File: src/rtl/line_word_reader.sv
// Streams 16-bit words out of a captured 128-bit cache line, critical word first, wrapping within the line.
// Define LINE_WORD_READER_BYTE_MASK_EN to apply the captured byte-lane mask to the first beat of each burst.
module line_word_reader #(
  parameter int LINE_WORDS = 8
) (
  input  logic                      clk,
  input  logic                      rst_n,
  input  logic                      load,
  input  logic [16*LINE_WORDS-1:0]  line_in,
  input  logic [2:0]                start_idx,
  input  logic [2:0]                len,
  input  logic [1:0]                byte_mask,
  output logic                      out_valid,
  input  logic                      out_ready,
  output logic [15:0]               out_word,
  output logic [2:0]                out_idx,
  output logic                      out_last,
  output logic                      busy,
  output logic                      load_drop
);

  typedef enum logic {IDLE, STREAM} state_t;

  state_t                    state_reg, state_next;
  logic [16*LINE_WORDS-1:0]  line_reg;
  logic [2:0]                idx_reg;
  logic [2:0]                remaining_reg;
  logic [15:0]               word_reg;
  logic                      drop_reg;

  logic accept, advance, fire, last_beat, drop;
  logic [15:0] first_word;

  function automatic logic [15:0] pick(input logic [16*LINE_WORDS-1:0] line, input logic [2:0] idx);
    return line[16*idx +: 16];
  endfunction

`ifdef LINE_WORD_READER_BYTE_MASK_EN
  always_comb begin
    first_word = pick(line_in, start_idx);
    case (byte_mask)
      2'b01:   first_word = {8'h00, first_word[7:0]};
      2'b10:   first_word = {first_word[15:8], 8'h00};
      default: first_word = pick(line_in, start_idx);
    endcase
  end
`else
  logic unused_mask;
  assign unused_mask = ^byte_mask;
  assign first_word  = pick(line_in, start_idx);
`endif

  always_ff @(posedge clk or negedge rst_n) begin
    if (!rst_n) state_reg <= IDLE;
    else        state_reg <= state_next;
  end

  // A load is only taken when the slot is free or is being freed by the final handshake.
  always_comb begin
    state_next = state_reg;
    last_beat  = (state_reg == STREAM) && (remaining_reg == 3'd0);
    fire       = (state_reg == STREAM) && out_ready;
    accept     = load && ((state_reg == IDLE) || (fire && last_beat));
    advance    = fire && !last_beat;
    drop       = load && !accept;
    if (accept)
      state_next = STREAM;
    else if (fire && last_beat)
      state_next = IDLE;
  end

  always_ff @(posedge clk or negedge rst_n) begin
    if (!rst_n) begin
      idx_reg       <= 3'd0;
      remaining_reg <= 3'd0;
      word_reg      <= 16'h0000;
      drop_reg      <= 1'b0;
    end else begin
      drop_reg <= drop;
      if (accept) begin
        idx_reg       <= start_idx;
        remaining_reg <= len;
        word_reg      <= first_word;
      end else if (advance) begin
        idx_reg       <= idx_reg + 3'd1;
        remaining_reg <= remaining_reg - 3'd1;
        word_reg      <= pick(line_reg, idx_reg + 3'd1);
      end
    end
  end

  // Line contents are meaningless until a load, so no reset is needed here.
  always_ff @(posedge clk) begin
    if (accept) line_reg <= line_in;
  end

  assign out_valid = (state_reg == STREAM);
  assign busy      = (state_reg == STREAM);
  assign out_last  = last_beat;
  assign out_word  = word_reg;
  assign out_idx   = idx_reg;
  assign load_drop = drop_reg;

endmodule

File: config.mk
export PLATFORM = ihp-sg13g2
export DESIGN_NAME = line_word_reader
export DESIGN_NICKNAME = d
export VERILOG_FILES = /design/src/rtl/line_word_reader.sv
export SDC_FILE = /design/constraint.sdc
export NUM_CORES = 1
export LEC_CHECK = 0
export ABC_AREA = 1
export BUFFER_PORTS_ARGS = -buffer_cell sg13g2_buf_2
export CELL_PAD_IN_SITES_DETAIL_PLACEMENT = 1
export CELL_PAD_IN_SITES_GLOBAL_PLACEMENT = 2
export CORE_ASPECT_RATIO = 1.4
export CORE_MARGIN = 22
export CORE_UTILIZATION = 35
export CTS_CLUSTER_SIZE = 4
export DETAILED_ROUTE_END_ITERATION = 6
export PLACE_DENSITY_LB_ADDON = 0.1
export SYNTH_ARGS = -nofsm -noshare
export SYNTH_HDL_FRONTEND = slang
export SYNTH_SLANG_ARGS = --single-unit
File: constraint.sdc
create_clock -name clk -period 1.1 [get_ports clk]
set_input_delay 0.055 -clock clk [delete_from_list [all_inputs] [get_ports clk]]
set_output_delay 0.055 -clock clk [all_outputs]
set_load 0.02 [all_outputs]
After elaboration in Yosys (flattened, before gate mapping). Cells that the tools add are included. W data, S select, Z words.

Input port bits: 140. Word-level logic and storage cells: 31. Output and inout port bits: 23. Flip-flop bits (word level): 152.

Reduce and logical (&&, ||, !) cells: 12. Add/subtract/negate cells: 2. Shifts and indexed selects: 2. Mux-type cells: 8. Bitwise gates (word level): 1.

Operators with widths (number): $shiftx A128 B8 Y16 (2); $mux W16 (2); $mux W3 (4); $logic_and A1 B1 Y1 (6); $reduce_bool A2 Y1 (2); $add A3 B1 Y3 const B (1); $logic_not A3 Y1 (1); $sub A3 B1 Y3 const B (1); $logic_not A1 Y1 (2); $mux W1 (2); $logic_or A1 B1 Y1 (1); $not A1 Y1 (1).

Logic depth before layout (Yosys ltp). Gate-level depths: netlist of the first run.

Depth in word-level cells: 7. Depth in mapped cells: 11. Mapped depth without buffers: 8.

Worst setup path before layout of the first run. No wires, ideal clock.

Path kind: register -> register. From: register idx_reg[1], in the netlist out_idx[1]. To: register word_reg[4], in the netlist out_word[4]. Path slack: 0.067 ns. Stages on the path, launching flop included: 10. Required time: 0.974 ns. Period minus slack after synthesis: 1.033 ns. Data arrival time: 0.907 ns. Setup time: 0.126 ns. Path buffers: 3. Cells stage by stage: dfrbpq_1 > buf_2 > nand2_2 > xnor2_1 > buf_4 > inv_2 > buf_8 > nand2_1 > nand3_1 > nand3_1.

Word-level cells in the longest chain between the ends: 4.

Ends and longest elaborated chain: start: declaration (line 26) `logic [2:0] idx_reg;`; start signal: assignment (line 81) `idx_reg <= start_idx;`; start signal: assignment (line 85) `idx_reg <= idx_reg + 3'd1;`; $add A3 B1 Y3 (line 87) `word_reg <= pick(line_reg, idx_reg + 3'd1);`; $shiftx A128 B8 Y16 (line 35) `return line[16*idx +: 16];`; $mux W16 (line 84) `end else if (advance) begin`; $mux W16 (line 80) `if (accept) begin`; end signal: assignment (line 83) `word_reg <= first_word;`; end signal: assignment (line 87); end: declaration (line 28) `logic [15:0] word_reg;`.

No other way between the ends. The select of a mux whose other input is x is not followed. A chain may end at the register's enable or synchronous reset.

Worst setup path after layout of the first run.
From: register remaining_reg[1]. To: register remaining_reg[1].

Word-level cells in the longest chain between the ends: 6.

Ends and longest elaborated chain: start: declaration (line 27) `logic [2:0] remaining_reg;`; start signal: assignment (line 82) `remaining_reg <= len;`; start signal: assignment (line 86) `remaining_reg <= remaining_reg - 3'd1;`; branches (longest 6 deep; another with $sub A3 B1 Y3).

Parallel ways; which one is timed is not known. The select of a mux whose other input is x is not followed.

==> key figures, run 1 <==
Logic synthesis
  • Mapped Area: 15900 um^2
  • Post-synthesis simple-gate area fraction: 0.324
  • Post-synthesis compound-gate area fraction: 0.0863
  • #FFs+latches synth: roughly 150
  • Combinational family with the most area after synthesis: simple AND/OR/NAND/NOR gates
  • Xor/xnor cell area share of the yosys netlist: 0.00274
  • Avg Inst Size Synth: about 13 um^2
  • Netlist cell types: 24
  • Yosys warning total: 1
  • Most common flop cell mapped by yosys: dfrbpq_1
  • Seq/Total Area, Yosys: 0.468
  • Post-Syn Instances: 1205
  • Post-synthesis mux area share: 0.00456

Worst setup path
  • Critical path startpoint category: register
  • CP dominant cell by count: buf_1
  • Crit-path leading delay family: buffers and inverters
  • Crit path from: remaining_reg[1]$_DFFE_PN0P_
  • Critical path peak fanout: 8
  • Crit. End Element: register
  • WP data required: 1.33 ns
  • Worst flop-to-flop path startpoint: remaining_reg[1]$_DFFE_PN0P_
  • Worst EP arrival: approximately 1.4 ns
  • Crit Path Class: reg -> reg
  • Crit path max-delay cell type: dfrbpq_2
  • CP bufs+invs: 4
  • Crit-path cells: nor2_2, buf_2, buf_1, a21oi_2, buf_4, buf_1, a22oi_1, o21ai_1
  • Max incr delay on CP: roughly 0.19 ns

Power and ir drop
  • Worst vdd ir: 26.4 mV
  • Combinational fraction of design power: 0.374
  • Cell Int Power: 21.1 mW
  • Clock share of power: 0.213
  • Lkg Pwr: 1280 nW
  • Pwr Density: 1160 nW/um^2
  • Reg power frac: 0.413
  • Switching fraction of total power: 0.291
  • Net switching power: about 8.7 mW

Timing
  • Slew Viols, Final: 0
  • Final setup violation count: 12
  • RSZ-0062 raised after global routing: true
  • Max-slew headroom: 0.900
  • Crit share post-route: 1.03
  • PnR worst setup slack: -0.0299 ns
  • Max-fanout violation count: 1
  • Fin Clk Skew: 0.0178 ns
  • FMAX: slightly below 900 MHz
  • Final Critical Period: 1.13 ns
  • Final Hold Viols: 0
  • Least-Margin Pin Slew: about 0.25 ns

Floorplanning
  • CORE AREA: between 40000 and 50000 um^2
  • Die area: 66500 um^2
  • Starting Density: 0.355
  • N_taps: 0
  • FP Rows: 66
  • Die W: 224 um
  • IO Pins: 163
  • Die height: 296 um

Final layout
  • Layout Cells excl Fill: 1780
  • Final Core Density: 0.569
  • Share of cells above drive strength 1: 0.304
  • Max FFs per register: 128
  • Most common cell after layout, fill and taps aside: nand2_1
  • Most frequent cells in the layout: nand2_1 (317), buf_2 (191), nand3_1 (158)
  • Layout net count: between 1500 and 2000
  • P&R area growth vs syn: 60.5%
  • Ant. Diodes: 0

Drt
  • Routed Antenna Nets: 0
  • DR DRC count: 0
  • Routed WL: 48.5 mm
  • Post-DR vias/cell: 5.16
  • Router iterations before antenna repair: 4
  • DR iter-0 viols: around 370
  • Vias: 9182
  • Avg WL per Cell: roughly 27 um

Min path
  • Hold Startpoint: start_idx[2]
  • Hold Path Class: in -> reg

Clock network
  • CTS max path bufs: 3
  • CTS H-Tree Depth: 5
  • Root buf cell: buf_8
  • Worst skew pair latency: roughly 0.38 ns
  • Clock slew at reported path FFs: approximately 0.030 ns
  • TritonCTS clock tree: built
  • Total CTS buffers: 49
  • Total clock sinks: between 150 and 200

Global route
  • Total grt overflow: 0
  • First-pass GRT wire length: slightly above 70 mm
  • Most Used Layer, Global Route: Metal2
  • Routing usage on Metal2: 0.240
  • Initial antenna violation count: 0
  • Number of global-route vias before repair: ~10000
  • GRT Metal4 Usage: 0
  • GRT Util Overall: 0.0962
  • GR Layer Usage Metal3: 0.154
  • Pin count of the biggest net entering global routing: 17

Placement
  • IO Port Bufs: 160
  • DP Cell Count: 1573
  • Detailed placement HPWL: 38.3 mm
  • Placement Setup Slack: -0.155 ns
  • GPL Wtd Cong: 0.528

Outcome
  • Outcome: finished with violations
  • Failing checks: max-fanout violations, negative setup slack

Run
  • Maxcap violations: 0
-- cell type report --
type,instances,area [um^2]
fill,3038,19400
multi-input combinational,823,7540
sequential,152,7450
timing repair buffer,469,7250
clock buffer,49,1500
tie,128,929
inverter,151,829
clock inverter,8,43.5
-- path summary, 6_finish.rpt --
check / end / slack [ns] / cells after the start
setup / recovery: remaining_reg[1]$_DFFE_PN0P_ / -0.03 / 8
hold / removal: out_idx[2]$_DFFE_PN0P_ / 0.11 / 4
setup reg to reg: remaining_reg[1]$_DFFE_PN0P_ / -0.03 / 8
hold reg to reg: line_reg[96]$_DFFE_PP_ / 0.30 / 2
max in group asynchronous: out_word[11]$_DFFE_PN0P_ / 0.49 / 3
min in group asynchronous: out_word[12]$_DFFE_PN0P_ / 0.28 / 2
-- power groups by stage --
stage / sequential, mW / combinational, mW / clock, mW
2_1_floorplan: 11.9 / 4.97 / 0
3_3_place_gp: 12.1 / 8.16 / 0
3_5_place_dp: 12.1 / 8.36 / 0
4_1_cts: 12.2 / 9.64 / 6.42
5_1_grt: 12.5 / 12.2 / 6.68
6_report: 12.3 / 11.1 / 6.34
-- per-stage QoR --
stage	setup TNS (ns)	total power [mW]	hold slack, ns	cell area [um^2]
floorplan	0	16.9	0.152	16800
global placement	-0.391	20.3	0.224	19300
detailed placement	-1.83	20.5	0.232	19300
CTS	-1.16	28.2	-0.132	24000
global route	-8.23	31.3	0.102	25500
finish	-0.143	29.7	0.109	25500
-- layer usage --
metal	up-vias	routed length, um
Metal5	-	16
Metal4	4	916
Metal3	107	21300
Metal2	4149	26200
Metal1	4922	-
-- synthesized netlist by cell type (2+ instances only) --
cell type  count  area, um^2
nand2_1      347        2520
nand3_1      158        1430
dfrbpq_1     152        7450
nor2_1       150        1090
inv_1        148         806
a21oi_1      113        1030
o21ai_1       33         299
buf_2         29         263
buf_4         18         261
buf_1         16         116
buf_8         15         354
mux2_1         4        72.6
inv_2          3        21.8
nor2_2         3        32.7
xnor2_1        3        43.5
a22oi_1        2        21.7
nand3b_1       2        25.4
nor2b_1        2        18.1
nor3_1         2        18.1
-- timing repair --
action | in CTS | in global routing
endpoints found under the hold margin | 138 | 1
pin swaps | 19 | 5
setup buffers | 10 | 7
resized for setup | 106 | 224
endpoints found under the setup margin | 110 | 151
hold buffers | 133 | 1
-- kinds of logic (layout without fill, tap and decap cells) --
kind of cell / count (synthesis) / count (layout)
compound gates: 150 / 150
xor+xnor: 3 / 3
buf+inv: 229 / 677
flops: 152 / 152
mux: 4 / 4
other cells: 1 / 128
simple gates: 666 / 666
-- worst register-to-register path, delay by kind of cell (launching register included) --
kind                   cells  stage delay (ns)
buffers and inverters      4             0.42
AND/OR/NAND/NOR            1             0.04
AO/OA/AOI/OAI              3             0.33
flip-flops                 1             0.19
(Power assumes the default switching activity.)
==> run 2, diff against run 1 <==
Clock period 1.1 ns to 1.05 ns, I/O delays scaled along.
==> key figures, run 2 (synthesized netlist as in run 1, its figures left out) <==
Global route
  • Routing usage on Metal2: 0.248
  • First-pass GRT wire length: 74.0 mm
  • Total grt overflow: 0
  • Most Used Layer, Global Route: Metal2
  • GRT Metal4 Usage: 0
  • GR Layer Usage Metal3: 0.158
  • Pin count of the biggest net entering global routing: 17
  • Number of global-route vias before repair: between 10000 and 15000
  • GRT Util Overall: 0.0989
  • Initial antenna violation count: 0

Floorplanning
  • Starting Density: 0.355
  • FP Rows: 66
  • Die height: 296 um
  • Die W: about 220 um
  • N_taps: 0
  • IO Pins: 163
  • Die area: ~66000 um^2
  • CORE AREA: around 45000 um^2

Power and ir drop
  • Pwr Density: 1220 nW/um^2
  • Net switching power: 9.11 mW
  • Cell Int Power: 22.4 mW
  • Lkg Pwr: 1280 nW
  • Worst vdd ir: around 30 mV
  • Reg power frac: 0.408
  • Combinational fraction of design power: 0.380
  • Clock share of power: 0.212
  • Switching fraction of total power: 0.289

Worst setup path
  • Worst EP arrival: 1.42 ns
  • Crit. End Element: register
  • Crit Path Class: reg -> reg
  • Critical path startpoint category: register
  • Critical path peak fanout: 8
  • WP data required: between 1 and 1.5 ns

Timing
  • Least-Margin Pin Slew: 0.257 ns
  • PnR worst setup slack: -0.123 ns
  • Final Hold Viols: 0
  • Final setup violation count: 132
  • RSZ-0062 raised after global routing: true
  • Max-fanout violation count: 1
  • Final Critical Period: 1.17 ns
  • FMAX: between 800 and 900 MHz
  • Fin Setup TNS: -7.55 ns
  • Slew Viols, Final: 0
  • Max-slew headroom: 0.898
  • Fin Clk Skew: between 0.006 and 0.007 ns
  • Crit share post-route: 1.12

Final layout
  • Max FFs per register: 128
  • Share of cells above drive strength 1: 0.271
  • Most common cell after layout, fill and taps aside: nand2_1
  • P&R area growth vs syn: 62.1%
  • Layout net count: around 1900
  • Ant. Diodes: 0
  • Layout Cells excl Fill: 1804
  • Fillers: 2988
  • Most frequent cells in the layout: nand2_1 (327), buf_2 (188), nand3_1 (158)

Clock network
  • Worst skew pair latency: 0.38 ns
  • CTS H-Tree Depth: 5
  • Total CTS buffers: around 50
  • Root buf cell: buf_8
  • TritonCTS clock tree: built
  • Total clock sinks: approximately 150
  • Clock slew at reported path FFs: 0.03 ns
  • CTS max path bufs: 3

Drt
  • Routed WL: between 50 and 60 mm
  • Avg WL per Cell: 27.8 um
  • Router iterations before antenna repair: 4
  • Post-DR vias/cell: a little over 5
  • DR DRC count: 0
  • DR iter-0 viols: 323
  • Wl on Metal2: around 28 mm
  • Metal3 routed WL: 21.6 mm
  • Metal4 Wirelength: 570 um
  • Vias: 9321
  • Routed Antenna Nets: 0

Run
  • Maxcap violations: 0

Placement
  • IO Port Bufs: between 150 and 200
  • GPL Wtd Cong: 0.536
  • DP Cell Count: 1594
  • Detailed placement HPWL: 38.9 mm

Min path
  • Hold Path Class: in -> reg

Outcome
  • Failing checks: max-fanout violations, negative setup slack
  • Outcome: finished with violations
## run 2: changes by cell type in the layout (fill, tap and decap cells not counted), moves of 3 or more
cell / delta
nor2_1: +34
nor2_2: -34
a21oi_1: +27
a21oi_2: -27
buf_8: +19
nand2_1: +10
nand2_2: -10
buf_1: +5
buf_2: -3
## run 2: what timing repair did
item                                    4_1_cts  5_1_grt
hold buffers                                134        0
pin swaps                                    19       11
endpoints found under the setup margin      135      151
hold endpoints to repair                    138        0
resized for setup                           123      157
setup buffers                                 7       15
## run 2: stage by stage
step | setup WS [ns] | cell area, um^2 | hold slack (ns) | total power, mW | utilization
after floorplan | 0.0166 | 16800 | 0.150 | 17.7 | -
after global placement | -0.0699 | 19600 | 0.222 | 21.5 | 0.436
after detailed placement | -0.277 | 19600 | 0.223 | 21.7 | 0.437
after CTS | -0.104 | 24400 | 0.00859 | 30.0 | 0.544
after global routing | -0.167 | 25800 | 0.118 | 33.2 | 0.575
final | -0.123 | 25800 | 0.115 | 31.5 | 0.575
## run 2: path summary, 6_finish.rpt
path	slack, ns	to	cells after the start	start
max	-0.12	out_word[7]$_DFFE_PN0P_	9	remaining_reg[0]$_DFFE_PN0P_
min in group asynchronous	0.32	out_word[12]$_DFFE_PN0P_	2	rst_n
min reg2reg	0.30	line_reg[112]$_DFFE_PP_	2	line_reg[112]$_DFFE_PP_
min	0.11	out_idx[2]$_DFFE_PN0P_	6	out_ready
max in group asynchronous	0.41	out_word[11]$_DFFE_PN0P_	3	rst_n
max reg2reg	-0.12	out_word[7]$_DFFE_PN0P_	9	remaining_reg[0]$_DFFE_PN0P_
## run 2: layer usage
| layer | share of wire | up-vias |
|---|---|---|
| Metal3 | 0.43 | 73 |
| Metal2 | 0.56 | 4283 |
| Metal5 | 0 | - |
| Metal4 | 0.011 | 0 |
| Metal1 | - | 4965 |
## run 2: power by group through the flow
stage                     clock network [mW]  registers [mW]  logic (mW)
after floorplan                            0            12.5        5.21
after global placement                     0            12.7        8.79
after detailed placement                   0            12.8        8.97
after CTS                               6.74            12.8        10.5
after global routing                    7.01            13.0        13.1
final                                   6.69            12.8        12.0
## run 2: critical path, stage by stage, from the launching register on
cell	delay, ns
dfrbpq_1	0.18
nor2_2	0.08
nand3_1	0.13
a21oi_2	0.15
buf_8	0.12
buf_16	0.09
nor2_2	0.08
buf_8	0.12
nand2_2	0.03
nand3_1	0.07
## run 2: layout make-up
type                            count  area, um^2  share of cell area
Multi-Input combinational cell    823        7230               0.280
Sequential cell                   152        7450               0.289
Clock inverter                      8        43.5             0.00169
Inverter                          151         838              0.0325
Tie cell                          128         929              0.0360
Timing Repair Buffer              493        7810               0.303
Clock buffer                       49        1500              0.0583
==> run 3, diff against run 2 <==
Settings changed: ABC_CLOCK_PERIOD_IN_PS from default to 1050, GPL_TIMING_DRIVEN from default to 0.
==> key figures, run 3 (synthesized netlist as in run 1, its figures left out) <==
Outcome
  • Outcome: finished with violations
  • Failing checks: max-fanout violations, negative setup slack

Timing
  • RSZ-0062 raised after global routing: true
  • Final Hold Viols: 0
  • Least-Margin Pin Slew: between 0.3 and 0.4 ns
  • Final Critical Period: approximately 1.2 ns
  • Crit share post-route: 1.18
  • Max-fanout violation count: 1
  • Max-slew headroom: 0.870
  • FMAX: 809 MHz
  • Slew Viols, Final: 0
  • Final setup violation count: ~150
  • PnR worst setup slack: -0.187 ns
  • Fin Clk Skew: 0.00729 ns

Final layout
  • P&R area growth vs syn: 68.9%
  • Layout net count: between 1500 and 2000
  • Most common cell after layout, fill and taps aside: nand2_1
  • Most frequent cells in the layout: nand2_1 (233), buf_2 (186), nand3_1 (158)
  • Final Core Density: 0.599
  • Share of cells above drive strength 1: 0.345
  • Max FFs per register: between 100 and 150
  • Ant. Diodes: 0
  • Final Cell Area: 26900 um^2

Worst setup path
  • R2R setup slack: -0.19 ns
  • WP data required: 1.30 ns
  • Worst EP arrival: approximately 1.5 ns
  • Crit. End Element: register
  • Critical path startpoint category: register
  • Critical path peak fanout: 8
  • Crit Path Class: reg -> reg

Power and ir drop
  • Pwr Density: 1320 nW/um^2
  • Lkg Pwr: roughly 1200 nW
  • Worst vdd ir: 88.7 mV

Floorplanning
  • Die W: around 220 um
  • IO Pins: 163
  • Die height: 296 um
  • CORE AREA: 44900 um^2
  • FP Rows: 66
  • Die area: 66500 um^2
  • N_taps: 0
  • Starting Density: 0.355

Run
  • Maxcap violations: 0

Clock network
  • CTS H-Tree Depth: 5
  • CTS max path bufs: 3
  • Total CTS buffers: 49
  • Root buf cell: buf_8
  • Clock slew at reported path FFs: 0.03 ns
  • Worst skew pair latency: ~0.38 ns
  • TritonCTS clock tree: built
  • Total clock sinks: 152

Drt
  • Routed WL: 62.5 mm
  • DR DRC count: 0
  • Routed Antenna Nets: 0
  • Vias: between 10000 and 15000
  • Router iterations before antenna repair: 5
  • Avg WL per Cell: 34.3 um
  • Post-DR vias/cell: between 5 and 6
  • DR iter-0 viols: 576

Global route
  • GRT Util Overall: 0.123
  • First-pass GRT wire length: 87.5 mm
  • Initial antenna violation count: 0
  • Number of global-route vias before repair: 10900
  • Total grt overflow: 0
  • Pin count of the biggest net entering global routing: 17

Placement
  • Placement Cell Area: around 19000 um^2
  • GPL Wtd Cong: 0.529
  • IO Port Bufs: 157
  • Detailed placement HPWL: ~47 mm

Min path
  • Hold Path Class: in -> reg
[run 3: critical path, cell delays in order, from the launching register on]
cell	delay [ns]
dfrbpq_2	0.20
buf_8	0.08
buf_16	0.07
nor2_2	0.08
buf_2	0.11
buf_8	0.08
buf_16	0.08
nand2_2	0.04
o21ai_1	0.10
nor2_2	0.09
nand2_2	0.04
nand3_1	0.09
nand3_1	0.05
[run 3: layout make-up]
class                   instances  area [um^2]
plain buffers                  73         1580
inverters                     151          862
multi-input cells             823         7670
fillers                      2955        18000
clock buffers                  49         1500
tie cells                     128          929
repair buffers                439         6840
clock inverters                 8         43.5
flip-flops and latches        152         7460
[run 3: per-stage QoR]
stage / total power, mW / setup TNS (ns) / hold slack (ns) / worst slack (ns) / std cells
4_1_cts: 33.7 / -20.71 / 0.0181 / -0.197 / 1816
2_1_floorplan: 17.7 / 0 / 0.150 / 0.0166 / 1332
6_report: 35.5 / -19.85 / 0.0375 / -0.187 / 1823
5_1_grt: 36.9 / -32.15 / 0.0233 / -0.270 / 1823
3_3_place_gp: 20.8 / -17.14 / 0.221 / -0.311 / 1489
3_5_place_dp: 21.5 / -120.12 / 0.226 / -1.15 / 1565
[run 3: path summary, 6_finish.rpt]
path,cells past startpoint,start,endpoint
worst max-delay path,12,out_idx[0]$_DFFE_PN0P_,out_word[7]$_DFFE_PN0P_
worst min-delay path,4,start_idx[0],out_word[1]$_DFFE_PN0P_
worst max register to register,12,out_idx[0]$_DFFE_PN0P_,out_word[7]$_DFFE_PN0P_
worst min register to register,2,line_reg[116]$_DFFE_PP_,line_reg[116]$_DFFE_PP_
max in group asynchronous,3,rst_n,out_word[15]$_DFFE_PN0P_
min in group asynchronous,2,rst_n,remaining_reg[1]$_DFFE_PN0P_
[run 3: routing by layer]
metal | vias up | share of wire | routed length, um | global-route usage
Metal1 | 5009 | - | - | -
Metal4 | 2 | 0.056 | 3510 | 0.00461
Metal3 | 350 | 0.40 | 25000 | 0.178
Metal5 | - | 0.000096 | 6 | 0
Metal2 | 4957 | 0.54 | 34100 | 0.325
[run 3: where the power goes]
| group | switching, mW | internal (mW) |
|---|---|---|
| clock network | 2.20 | 4.54 |
| logic | 7.63 | 8.26 |
| registers | 1.18 | 11.6 |
| total | 11.0 | 24.4 |
[run 3: repair_timing]
item | 4_1_cts | 5_1_grt
hold buffers | 132 | 0
endpoints found under the hold margin | 133 | 0
setup endpoints to repair | 150 | 152
pin swaps | 49 | 41
gates cloned | 0 | 0
resized for setup | 399 | 163
setup buffers | 72 | 19
